**src/rtl/mem_write_monitor_if.sv**
```systemverilog
// Store-port and trace-stream bundle between the MIPS data-memory write port,
// the store monitor and the trace consumer.
interface mem_write_monitor_if;
    logic        memwrite;
    logic [31:0] dataadr;
    logic [31:0] writedata;
    logic        out_valid;
    logic        out_ready;
    logic [31:0] out_addr;
    logic [31:0] out_data;

    modport master (
        output memwrite,
        output dataadr,
        output writedata,
        output out_ready,
        input  out_valid,
        input  out_addr,
        input  out_data
    );

    modport slave (
        input  memwrite,
        input  dataadr,
        input  writedata,
        input  out_ready,
        output out_valid,
        output out_addr,
        output out_data
    );
endinterface

```
**src/rtl/mem_write_monitor.sv**
```systemverilog
// Captures every store of the MIPS core into a fall-through trace FIFO and
// judges the test program's pass/fail store rule.
module mem_write_monitor #(
    parameter int unsigned DEPTH        = 8,
    parameter logic [31:0] PASS_ADDR    = 32'd84,
    parameter logic [31:0] PASS_DATA    = 32'd7,
    parameter logic [31:0] ALLOWED_ADDR = 32'd80
) (
    input  logic                         clk,
    input  logic                         reset,
    mem_write_monitor_if.slave           bus,
    output logic [$clog2(DEPTH+1)-1:0]   count,
    output logic                         overflow,
    output logic                         done,
    output logic                         pass
);

    localparam int unsigned PW = $clog2(DEPTH);
    localparam int unsigned CW = $clog2(DEPTH + 1);

    localparam logic [1:0] ST_RUN  = 2'd0;
    localparam logic [1:0] ST_PASS = 2'd1;
    localparam logic [1:0] ST_FAIL = 2'd2;

    typedef struct packed {
        logic [31:0] addr;
        logic [31:0] data;
    } entry_t;

    logic [1:0]    state;
    logic [1:0]    state_next;
    entry_t        mem [DEPTH];
    entry_t        head;
    logic [PW-1:0] wr_ptr;
    logic [PW-1:0] rd_ptr;
    logic [CW-1:0] count_q;
    logic          empty;
    logic          full;
    logic          sample;
    logic          pop;
    logic          push;
    logic          drop;

    // Handshake decode; pop only qualifies on the registered occupancy.
    always_comb begin
        empty  = (count_q == '0);
        full   = (count_q == CW'(DEPTH));
        sample = bus.memwrite && (state == ST_RUN);
        pop    = !empty && bus.out_ready;
        push   = sample && (!full || pop);
        drop   = sample && full && !pop;
    end

    // Checker next state: the terminating store is still judged when dropped.
    always_comb begin
        state_next = state;
        if (state == ST_RUN && bus.memwrite) begin
            if (bus.dataadr == PASS_ADDR && bus.writedata == PASS_DATA) begin
                state_next = ST_PASS;
            end else if (bus.dataadr != ALLOWED_ADDR) begin
                state_next = ST_FAIL;
            end
        end
    end

    always_ff @(posedge clk or negedge reset) begin
        if (!reset) begin
            state <= ST_RUN;
        end else begin
            state <= state_next;
        end
    end

    // FIFO pointers, occupancy and sticky overflow.
    always_ff @(posedge clk or negedge reset) begin
        if (!reset) begin
            wr_ptr   <= '0;
            rd_ptr   <= '0;
            count_q  <= '0;
            overflow <= 1'b0;
        end else begin
            if (push) begin
                wr_ptr <= wr_ptr + PW'(1);
            end
            if (pop) begin
                rd_ptr <= rd_ptr + PW'(1);
            end
            case ({push, pop})
                2'b10:   count_q <= count_q + CW'(1);
                2'b01:   count_q <= count_q - CW'(1);
                default: count_q <= count_q;
            endcase
            if (drop) begin
                overflow <= 1'b1;
            end
        end
    end

    // Storage needs no reset: the head is masked to zero while empty.
    always_ff @(posedge clk) begin
        if (push) begin
            mem[wr_ptr] <= entry_t'{addr: bus.dataadr, data: bus.writedata};
        end
    end

    assign head          = mem[rd_ptr];
    assign bus.out_valid = !empty;
    assign bus.out_addr  = empty ? 32'd0 : head.addr;
    assign bus.out_data  = empty ? 32'd0 : head.data;
    assign count         = count_q;
    assign done          = (state != ST_RUN);
    assign pass          = (state == ST_PASS);

endmodule

```
**src/flat_wrapper.sv**
```systemverilog
// flat-port wrapper written by rule: the top's interface ports become plain ports
module mem_write_monitor_flat 
#(
    parameter int unsigned DEPTH        = 8,
    parameter logic [31:0] PASS_ADDR    = 32'd84,
    parameter logic [31:0] PASS_DATA    = 32'd7,
    parameter logic [31:0] ALLOWED_ADDR = 32'd80
)
  (clk, reset, count, overflow, done, pass, bus_memwrite, bus_dataadr, bus_writedata, bus_out_ready, bus_out_valid, bus_out_addr, bus_out_data);
  mem_write_monitor_if bus_i ();
  input  logic clk;
  input  logic reset;
  output logic [$clog2(DEPTH+1)-1:0] count;
  output logic overflow;
  output logic done;
  output logic pass;
  input wire logic [$bits(bus_i.memwrite)-1:0] bus_memwrite;
  input wire logic [$bits(bus_i.dataadr)-1:0] bus_dataadr;
  input wire logic [$bits(bus_i.writedata)-1:0] bus_writedata;
  input wire logic [$bits(bus_i.out_ready)-1:0] bus_out_ready;
  output wire logic [$bits(bus_i.out_valid)-1:0] bus_out_valid;
  output wire logic [$bits(bus_i.out_addr)-1:0] bus_out_addr;
  output wire logic [$bits(bus_i.out_data)-1:0] bus_out_data;
  assign bus_i.memwrite = bus_memwrite;
  assign bus_i.dataadr = bus_dataadr;
  assign bus_i.writedata = bus_writedata;
  assign bus_i.out_ready = bus_out_ready;
  assign bus_out_valid = bus_i.out_valid;
  assign bus_out_addr = bus_i.out_addr;
  assign bus_out_data = bus_i.out_data;
  mem_write_monitor #(.DEPTH(DEPTH), .PASS_ADDR(PASS_ADDR), .PASS_DATA(PASS_DATA), .ALLOWED_ADDR(ALLOWED_ADDR)) u_core (.clk(clk), .reset(reset), .bus(bus_i), .count(count), .overflow(overflow), .done(done), .pass(pass));
endmodule
```
**config.mk**
```make
export PLATFORM = ihp-sg13g2
export DESIGN_NAME = mem_write_monitor_flat
export DESIGN_NICKNAME = d
export VERILOG_FILES = /design/src/rtl/mem_write_monitor_if.sv /design/src/rtl/mem_write_monitor.sv /design/src/flat_wrapper.sv
export SDC_FILE = /design/constraint.sdc
export NUM_CORES = 1
export LEC_CHECK = 0
export ABC_AREA = 1
export BUFFER_PORTS_ARGS = -buffer_cell sg13g2_buf_2
export CAP_MARGIN = 20
export CORE_UTILIZATION = 65
export DETAILED_ROUTE_END_ITERATION = 12
export PLACE_DENSITY = 0.92
export REMOVE_ABC_BUFFERS = 1
export SLEW_MARGIN = 15
export SYNTH_ARGS = -nofsm -noshare
export SYNTH_HDL_FRONTEND = slang
export SYNTH_SLANG_ARGS = --single-unit
export TNS_END_PERCENT = 50
```
**constraint.sdc**
```tcl
create_clock -name clk -period 2 [get_ports clk]
set_input_delay 0.2 -clock clk [delete_from_list [all_inputs] [get_ports clk]]
set_output_delay 0.2 -clock clk [all_outputs]
set_load 0.02 [all_outputs]
```
---- Word level (Yosys, flattened, before mapping) ----
Memory sizes are Yosys's and may differ from the RTL's.
Index checks and enable logic that the tools add are counted.
operators by class
  add/subtract/negate cells ............... 4
  equality and inequality tests ........... 7
  muxes and demuxes ....................... 7
  reductions and logical operators ........ 16
operators with widths
  cell                                              number
  two-way mux 32 bit                                2
  == test 32 x 3 -> 1 bit, second input constant    1
  == test 32 x 7 -> 1 bit, second input constant    1
  != test 32 x 7 -> 1 bit, second input constant    1
  case mux 4 bit (2 select lines)                   1
  adder 3 x 1 -> 3 bit, second input constant       2
  logical AND 1 bit                                 6
  nonzero test 2 bit                                3
  adder 4 x 1 -> 4 bit, second input constant       1
  == test 2 x 1 -> 1 bit, second input constant     2
  == test 4 bit, second input constant              1
  zero test 4 bit                                   1
  two-way mux 2 bit                                 2
  subtractor 4 x 1 -> 4 bit, second input constant  1
  zero test 1 bit                                   3
  == test 2 bit, second input constant              1
  zero test 2 bit                                   1
  two-way mux 1 bit                                 2
  AND reduction 2 bit                               1
  logical OR 1 bit                                  1
word-level totals
  register bits ........................... 13
  memory bits (writable) .................. 512
  output and inout port bits .............. 72
  memories ................................ 1
memories
  memory      words  bits a word  rd ports  clocked after memory_dff  write ports  line                     RTL
  u_core.mem  8      64           1         0                         1            mem_write_monitor.sv:32  entry_t mem [DEPTH];

---- Longest topological paths before layout ----
Gate-level depths: netlist of run 1.
  depth in word-level cells ............... 7
  gate-level depth with buffers ........... 14
  mapped depth without buffers ............ 11

---- Worst setup path before layout of run 1 ----
OpenSTA, ideal clock, no wires.
  path kind ............................... reg-to-output
  start ................................... reg u_core.count_q[0] (netlist: u_core.count[0])
  end ..................................... out bus_out_addr[11]
  arrival ................................. 1,014 ps
  required time ........................... 1,800 ps
  slack ................................... 786 ps
  stages on the path, launching flop included .. 8
  buffers on the path ..................... 4
  cells stage by stage .................... dfrbpq_1 > buf_2 > inv_2 > nand3_1 > buf_4 > buf_2 > buf_1 > and3_1
between the ends
  word-level cells in the longest chain between the ends .. 2
ends and longest elaborated chain
  element                 line                      RTL
  from (decl)             mem_write_monitor.sv:36   logic [CW-1:0] count_q;
  from (signal assigned)  mem_write_monitor.sv:89   2'b10: count_q <= count_q + CW'(1);
  from (signal assigned)  mem_write_monitor.sv:90   2'b01: count_q <= count_q - CW'(1);
  from (signal assigned)  mem_write_monitor.sv:91   default: count_q <= count_q;
  zero test 4 bit         mem_write_monitor.sv:46   empty = (count_q == '0);
  two-way mux 32 bit      mem_write_monitor.sv:108  assign bus.out_addr = empty ? 32'd0 : head.addr;
  to (decl)               flat_wrapper.sv:22        output wire logic [$bits(bus_i.out_addr)-1:0] bus_out_addr;
Every way passes these cells.

---- Final worst setup path of run 1 ----
  start ................................... reg u_core.rd_ptr[0]
  end ..................................... out bus_out_addr[28]
between the ends
  word-level cells in the longest chain between the ends .. 2
ends and longest elaborated chain
  element                   line                      RTL
  from (decl)               mem_write_monitor.sv:35   logic [PW-1:0] rd_ptr;
  from (signal assigned)    mem_write_monitor.sv:86   rd_ptr <= rd_ptr + PW'(1);
  memory read (8 x 64 bit)  --
  two-way mux 32 bit        mem_write_monitor.sv:108
Every way passes these cells.

==> results_dict.tcl, run 1 <==
set metrics [dict create \
    wl_metal4_um 12500 \
    drc 0 \
    core_area_um2 68700 \
    maxSlewHeadroom_pct 77.3 \
    syn_area_per_cell_um2 16.8 \
    hold_viol 0 \
    wl_metal2_um 54200 \
    wirelength_um 110000 \
    final_layout_size_suffix_gt1_share_pct 10.2 \
    final_max_slew_viol_count 0 \
    crit_type "flop to output port" \
    gp_congestion 0.501 \
    track_usage_pct 15.6 \
    fin_util_pct 79.9 \
    fin_crit_ns 1.91 \
    grt_pass1_vias 22500 \
    grt_first_pass_wirelength_um 166000 \
    setup_slack_ns 0.0946 \
    wl_per_cell_um 30.7 \
    crit_path_end "bus_out_addr[28]" \
    start_kind "flop" \
    synthXorXnorAreaFrac_pct 0.257 \
    ios 140 \
    rr_worst_depth 10 \
    worstPathCellList "buf_4 > nand2_1 > inv_4 > buf_4 > buf_1 > nand2_1 > nand3_1 > and3_1 > buf_2" \
    final_antenna_net_count 0 \
    yosys_warnings 1 \
    wl_metal3_um 43200 \
    arrival_ns 1.71 \
    reg2reg_slack_ns 0.23 \
    crit_path_end_kind "output port" \
    fin_tns_setup_ns 0 \
    synth.area.mux_share_pct 0 \
    n_tap_cell 0 \
    hold_class "input port to flop" \
    p_leak_nw 1310 \
    reg2reg_to "u_core.mem[6][3]" \
    clock_latency_ns 0.41 \
    power_density_nw_per_um2 454 \
    io_buffer_count 139 \
    worstPathMaxFanout 8 \
    fin_skew_ns 0.00785 \
    start_util_pct 65.8 \
    cts.sinks 525 \
    cts_buffer_depth 3 \
    synth-simple-area-share_pct 22.6 \
    place.detailed.hpwl_um 73000 \
    maxUsedRoutingLayer "Metal5" \
    cts_tree "done" \
    place_ws_ns 0.286 \
    die_h_um 299 \
    worst_path_max_delay_cell "dfrbpq_2" \
    clk_pin_slew_ns 0.02 \
    rows 69 \
    overflow 0 \
    cts_made_buffers 83 \
    grt_max_degree 17 \
    yosysUniqueCellTypes 28 \
    fin_area_um2 54900 \
    fin_nets 3637 \
    worst_pin_slew_ns 0.570 \
    rsz0062_at_grt "true" \
    fmax_ghz 0.525 \
    viasPerCell 6.68 \
    synth_compound_area_share_pct 13.3 \
    antenna_found_initial 0 \
    drv_cap 0 \
    irDropWorstVdd_mv 11.0 \
    cp-startpoint "u_core.rd_ptr[0]" \
    diodes 0 \
    synth_seq_cells 525 \
    place_area_um2 50300 \
    firstDrtPassIters 5 \
    cp.required_ns 1.80 \
    synth_comb_area_leader "simple AND/OR/NAND/NOR gates" \
    synth_seq_area_share_pct 56.8 \
    fp.dieW_um 299 \
    reg2reg_from "u_core.state[1]" \
    h-tree-depth 4 \
    syn_area_um2 45300 \
    die_area_um2 89300 \
    cpPeakStageDelay_ns 0.22 \
    drv_fanout 1 \
    violations "max-fanout violations" \
    syn_inst 2695 \
    worst_hold_slack_ns 0.0592 \
    period_share_pct 95.3 \
    areaGrowthSynthToFinish_pct 21.4 \
    cts-root-buf "buf_8" \
    num_vias 23900 \
    setup_violations 0 \
    drtIter0Drc 2369 \
    status "finished with violations" \
]
==> synthesized netlist by cell type, drive strengths merged <==
library cell,count,area share [%]
nand4,5,0.12
xor2,1,0.032
nor4,15,0.36
inv,85,1.1
dfrbpq,525,57
xnor2,7,0.22
nand2,589,9.6
nand2b,259,5.2
nand3,263,5.3
o21ai,518,10
nor2,13,0.22
a22oi,79,1.9
nor3,2,0.056
and2,1,0.020
buf,214,5.8
a21oi,52,1.1
tiehi,1,0.016
and3,64,1.8
nor2b,2,0.040
==> placed cells by master (no fill, tap or decap), types with 2 or more instances in the layout <==
cell	n
nand2b_1	259
nand3_1	263
o21ai_1	518
inv_2	11
buf_1	258
nand2_1	575
a22oi_1	79
inv_1	69
nor2_1	10
buf_8	8
a21oi_1	51
and3_1	64
nor4_1	15
dfrbpq_1	524
nand2_2	14
buf_16	96
nor2b_1	2
nand4_1	5
nor2_2	3
buf_2	208
buf_4	19
xnor2_1	7
tiehi	512
inv_4	5
==> stage by stage <==
stage | cells | power [mW]
floorplan | 2992 | 14.5
global placement | 3479 | 14.6
detailed placement | 3479 | 14.6
CTS | 3580 | 24.9
global route | 3582 | 25.3
finish | 3582 | 25.0
==> registers in the layout (all words and copies together) (netlist names) <==
name and flops:
u_core.rd_ptr 3, u_core.overflow 1, u_core.wr_ptr 3, u_core.state 2, u_core.count 4, u_core.mem 512
==> metal layers <==
metal   global-route usage (%)  vias up
Metal1                       -    10700
Metal2                    40.6    11300
Metal3                    21.7     1883
Metal4                    2.33       27
Metal5                       0        -
==> report_power, final <==
group,switching [mW],internal [mW]
sequential,0,14.2
clock,3.37,7.03
combinational,0.293,0.0466
total,3.67,21.3
==> worst min-delay path by stage <==
stage | slack (ns) | cells past startpoint | start | end
6_report | 0.06 | 3 | bus_memwrite | u_core.overflow
5_1_grt | 0.01 | 3 | bus_memwrite | u_core.overflow
2_1_floorplan | 0.27 | 2 | u_core.mem[0][0] | u_core.mem[0][0]
3_5_place_dp | 0.28 | 2 | u_core.mem[4][51] | u_core.mem[4][51]
4_1_cts | 0.01 | 3 | bus_memwrite | u_core.overflow
3_3_place_gp | 0.27 | 2 | u_core.overflow | u_core.overflow
==> kinds of logic after synthesis <==
group	Yosys count
compound gates	649
xor+xnor	8
buf+inv	299
flops	525
other cells	1
simple gates	1213
==> critical path: cells and delay by family, from the launching register on <==
| family | cells | cell delay [ns] |
|---|---|---|
| and+or+nand+nor | 4 | 0.44 |
| DFF | 1 | 0.22 |
| buffers and inverters | 5 | 0.63 |
==> final cells by class <==
type	instances	area, um^2
fill	2334	13800
clock buffer	98	4400
timing repair buffer	492	4190
tie	512	3720
multi-input combinational	1870	16400
sequential	525	25700
inverter	85	510
==> repair_timing <==
action                                  4_1_cts  5_1_grt
endpoints found under the setup margin       60       62
hold buffers                                  1        0
gates cloned                                  0        0
endpoints found under the hold margin         5        0
setup buffers                                 2        2
pin swaps                                     1        3
resized for setup                            36       48
Power figures use the tool's default switching activity.
==> inputs of run 2 (changes only) <==
Settings changed: CORE_UTILIZATION 65 to 60, CTS_CLUSTER_DIAMETER set to 100, PLACE_DENSITY 0.92 to 0.86, REMOVE_ABC_BUFFERS 1 to not set.
Clock period 2 ns to 1.9 ns, I/O delays scaled along.
==> run 2 against run 1 <==
Setup slack better by 0.0019 ns. Final area rose by 0.27%. The flow still finishes with violations (max-fanout violations). Die area grew 7.3%. Sequential power increased by 6%. Critical path type unchanged. Total power rose by 4.9%. Highest routed layer unchanged. Global-route usage is 2.6 points lower. Final cell count unchanged. Flip-flop and latch count unchanged. Critical endpoint is now bus_out_addr[30].
==> results_dict.tcl, run 2 (synthesis gave the netlist of run 1 again) <==
set metrics [dict create \
    swShare_pct 14.4 \
    seq_power_share_pct 57.1 \
    maxSlewHeadroom_pct 83.1 \
    antenna_found_initial 0 \
    drtIter0Drc 1475 \
    fin_area_um2 55100 \
    ios 140 \
    rows 72 \
    fin_tns_setup_ns 0 \
    fp.dieW_um 310 \
    die_h_um 310 \
    h-tree-depth 4 \
    hold_path_depth 3 \
    n_tap_cell 0 \
    drc 0 \
    final_layout_size_suffix_gt1_share_pct 10.9 \
    grt_first_pass_wirelength_um 152000 \
    firstDrtPassIters 5 \
    setup_violations 0 \
    fillerInstances 3109 \
    arrival_ns 1.61 \
    fin_skew_ns 0.00962 \
    path_common_cell "buf_2" \
    place.detailed.hpwl_um 72600 \
    multi_input_area_um2 16400 \
    power_density_nw_per_um2 475 \
    cts_tree "done" \
    start_kind "flop" \
    grt_pass1_vias 21700 \
    cpPeakStageDelay_ns 0.23 \
    internal_power_mw 22.4 \
    rsz0062_at_grt "true" \
    fmax_ghz 0.554 \
    crit_buf_inv 6 \
    worst_path_max_delay_cell "dfrbpq_2" \
    place_area_um2 50300 \
    hold_viol 0 \
    cts-root-buf "buf_8" \
    worst_pin_slew_ns 0.423 \
    fin_nets 3637 \
    worst_hold_slack_ns 0.105 \
    hold_class "input port to flop" \
    areaGrowthSynthToFinish_pct 21.7 \
    gp_congestion 0.510 \
    reg2reg_from "u_core.state[1]" \
    clk_pin_slew_ns 0.02 \
    final_antenna_net_count 0 \
    io_buffer_count 139 \
    fin_util_pct 73.9 \
    grt_max_degree 17 \
    rr_worst_depth 11 \
    die_area_um2 95900 \
    core_area_um2 74600 \
    wl_per_cell_um 27.5 \
    start_util_pct 60.7 \
    largest_reg_flops 512 \
    regArea_um2 25700 \
    mostFrequentLayoutCells "nand2_1, dfrbpq_1, o21ai_1" \
    violations "max-fanout violations" \
    irDropWorstVdd_mv 14.5 \
    crit_family "buffers and inverters" \
    p_leak_nw 1610 \
    worstPathCellList "buf_8 > nand2_2 > inv_4 > buf_1 > buf_2 > buf_2 > a21oi_1 > nand3_1 > and3_1 > buf_2" \
    viasPerCell 6.17 \
    clkPwrFrac_pct 41.5 \
    reg2reg_to "u_core.mem[4][51]" \
    period_share_pct 94.9 \
    regMostFlops "u_core.mem" \
    cp.required_ns 1.71 \
    p_switching_mw 3.77 \
    wirelength_um 98500 \
    cts_made_buffers 83 \
    hold_path_end "u_core.mem[0][32]" \
    comb_power_share_pct 1.3 \
    cts_buffer_depth 3 \
    drv_fanout 1 \
    p_total_mw 26.2 \
    crit_path_end_kind "output port" \
    fin_crit_ns 1.80 \
    diodes 0 \
    final_max_slew_viol_count 0 \
    status "finished with violations" \
    final_common_cell "nand2_1" \
    track_usage_pct 13.1 \
    num_vias 22100 \
    hold_start "bus_dataadr[0]" \
    drv_cap 0 \
    reg2reg_slack_ns 0.19 \
    crit_type "flop to output port" \
    clock_latency_ns 0.42 \
    overflow 0 \
    cts.sinks 525 \
    worstPathMaxFanout 8 \
]
==> run 2: changes by cell type in the layout (fill, tap and decap cells not counted), moves of 2 or more <==
cell	delta
buf_1	-23
buf_4	+15
buf_2	+6
dfrbpq_1	-2
dfrbpq_2	+2
dlygate4sd3_1	+2
==> run 2: worst max-delay path by stage <==
stage                                    to  slack, ns             start  depth (start not counted)
final                      bus_out_addr[30]        0.1  u_core.rd_ptr[0]                         10
after global placement     u_core.mem[2][6]       0.31      bus_memwrite                          9
after detailed placement  u_core.mem[4][51]       0.13      bus_memwrite                         11
after CTS                  bus_out_addr[13]      0.008  u_core.rd_ptr[0]                          9
after global routing       bus_out_addr[26]      -0.02  u_core.rd_ptr[0]                         10
after floorplan             u_core.count[3]       0.69   u_core.count[0]                         13
==> run 2: power groups by stage <==
| stage | Sequential [mW] | Combinational (mW) | Clock (mW) |
|---|---|---|---|
| after floorplan | 15.1 | 0.179 | 0 |
| after global placement | 15.1 | 0.302 | 0 |
| after detailed placement | 15.1 | 0.307 | 0 |
| after CTS | 15.0 | 0.312 | 10.9 |
| after global routing | 15.0 | 0.386 | 11.3 |
| final | 15.0 | 0.345 | 10.9 |
==> run 2: timing repair <==
action,in CTS,in global routing
pin swaps,2,1
endpoints found under the hold margin,6,0
setup buffers,2,4
hold buffers,3,0
setup endpoints to repair,64,63
gates resized for setup,52,57
==> run 2: per-layer routing <==
metal,global-route usage [%],vias to the layer above,wire length (um)
Metal5,0,-,20
Metal4,0.832,8,6870
Metal3,19.4,1031,40700
Metal2,33.5,10300,50900
Metal1,-,10800,-
==> run 2: worst reg2reg max path, stage delays in order (launching register included) <==
cell and delay (ns):
dfrbpq_1 0.20, inv_4 0.04, nand3_1 0.16, inv_2 0.07
nand2_2 0.09, nor2_2 0.15, nand2_2 0.21, buf_4 0.14
buf_2 0.15, buf_1 0.11, buf_1 0.15, o21ai_1 0.12
==> run 2: metrics by stage <==
stage	setup WS (ns)	cells
finish	0.0965	3582
global route	-0.0171	3582
CTS	0.00758	3578
detailed placement	0.126	3475
global placement	0.311	3474
floorplan	0.687	3206
==> run 2: cell type report <==
cell class | count | area share, %
Clock buffer | 98 | 7.99
Multi-Input combinational cell | 1870 | 29.8
Tie cell | 512 | 6.74
Sequential cell | 525 | 46.7
Timing Repair Buffer | 492 | 7.86
Inverter | 85 | 0.932
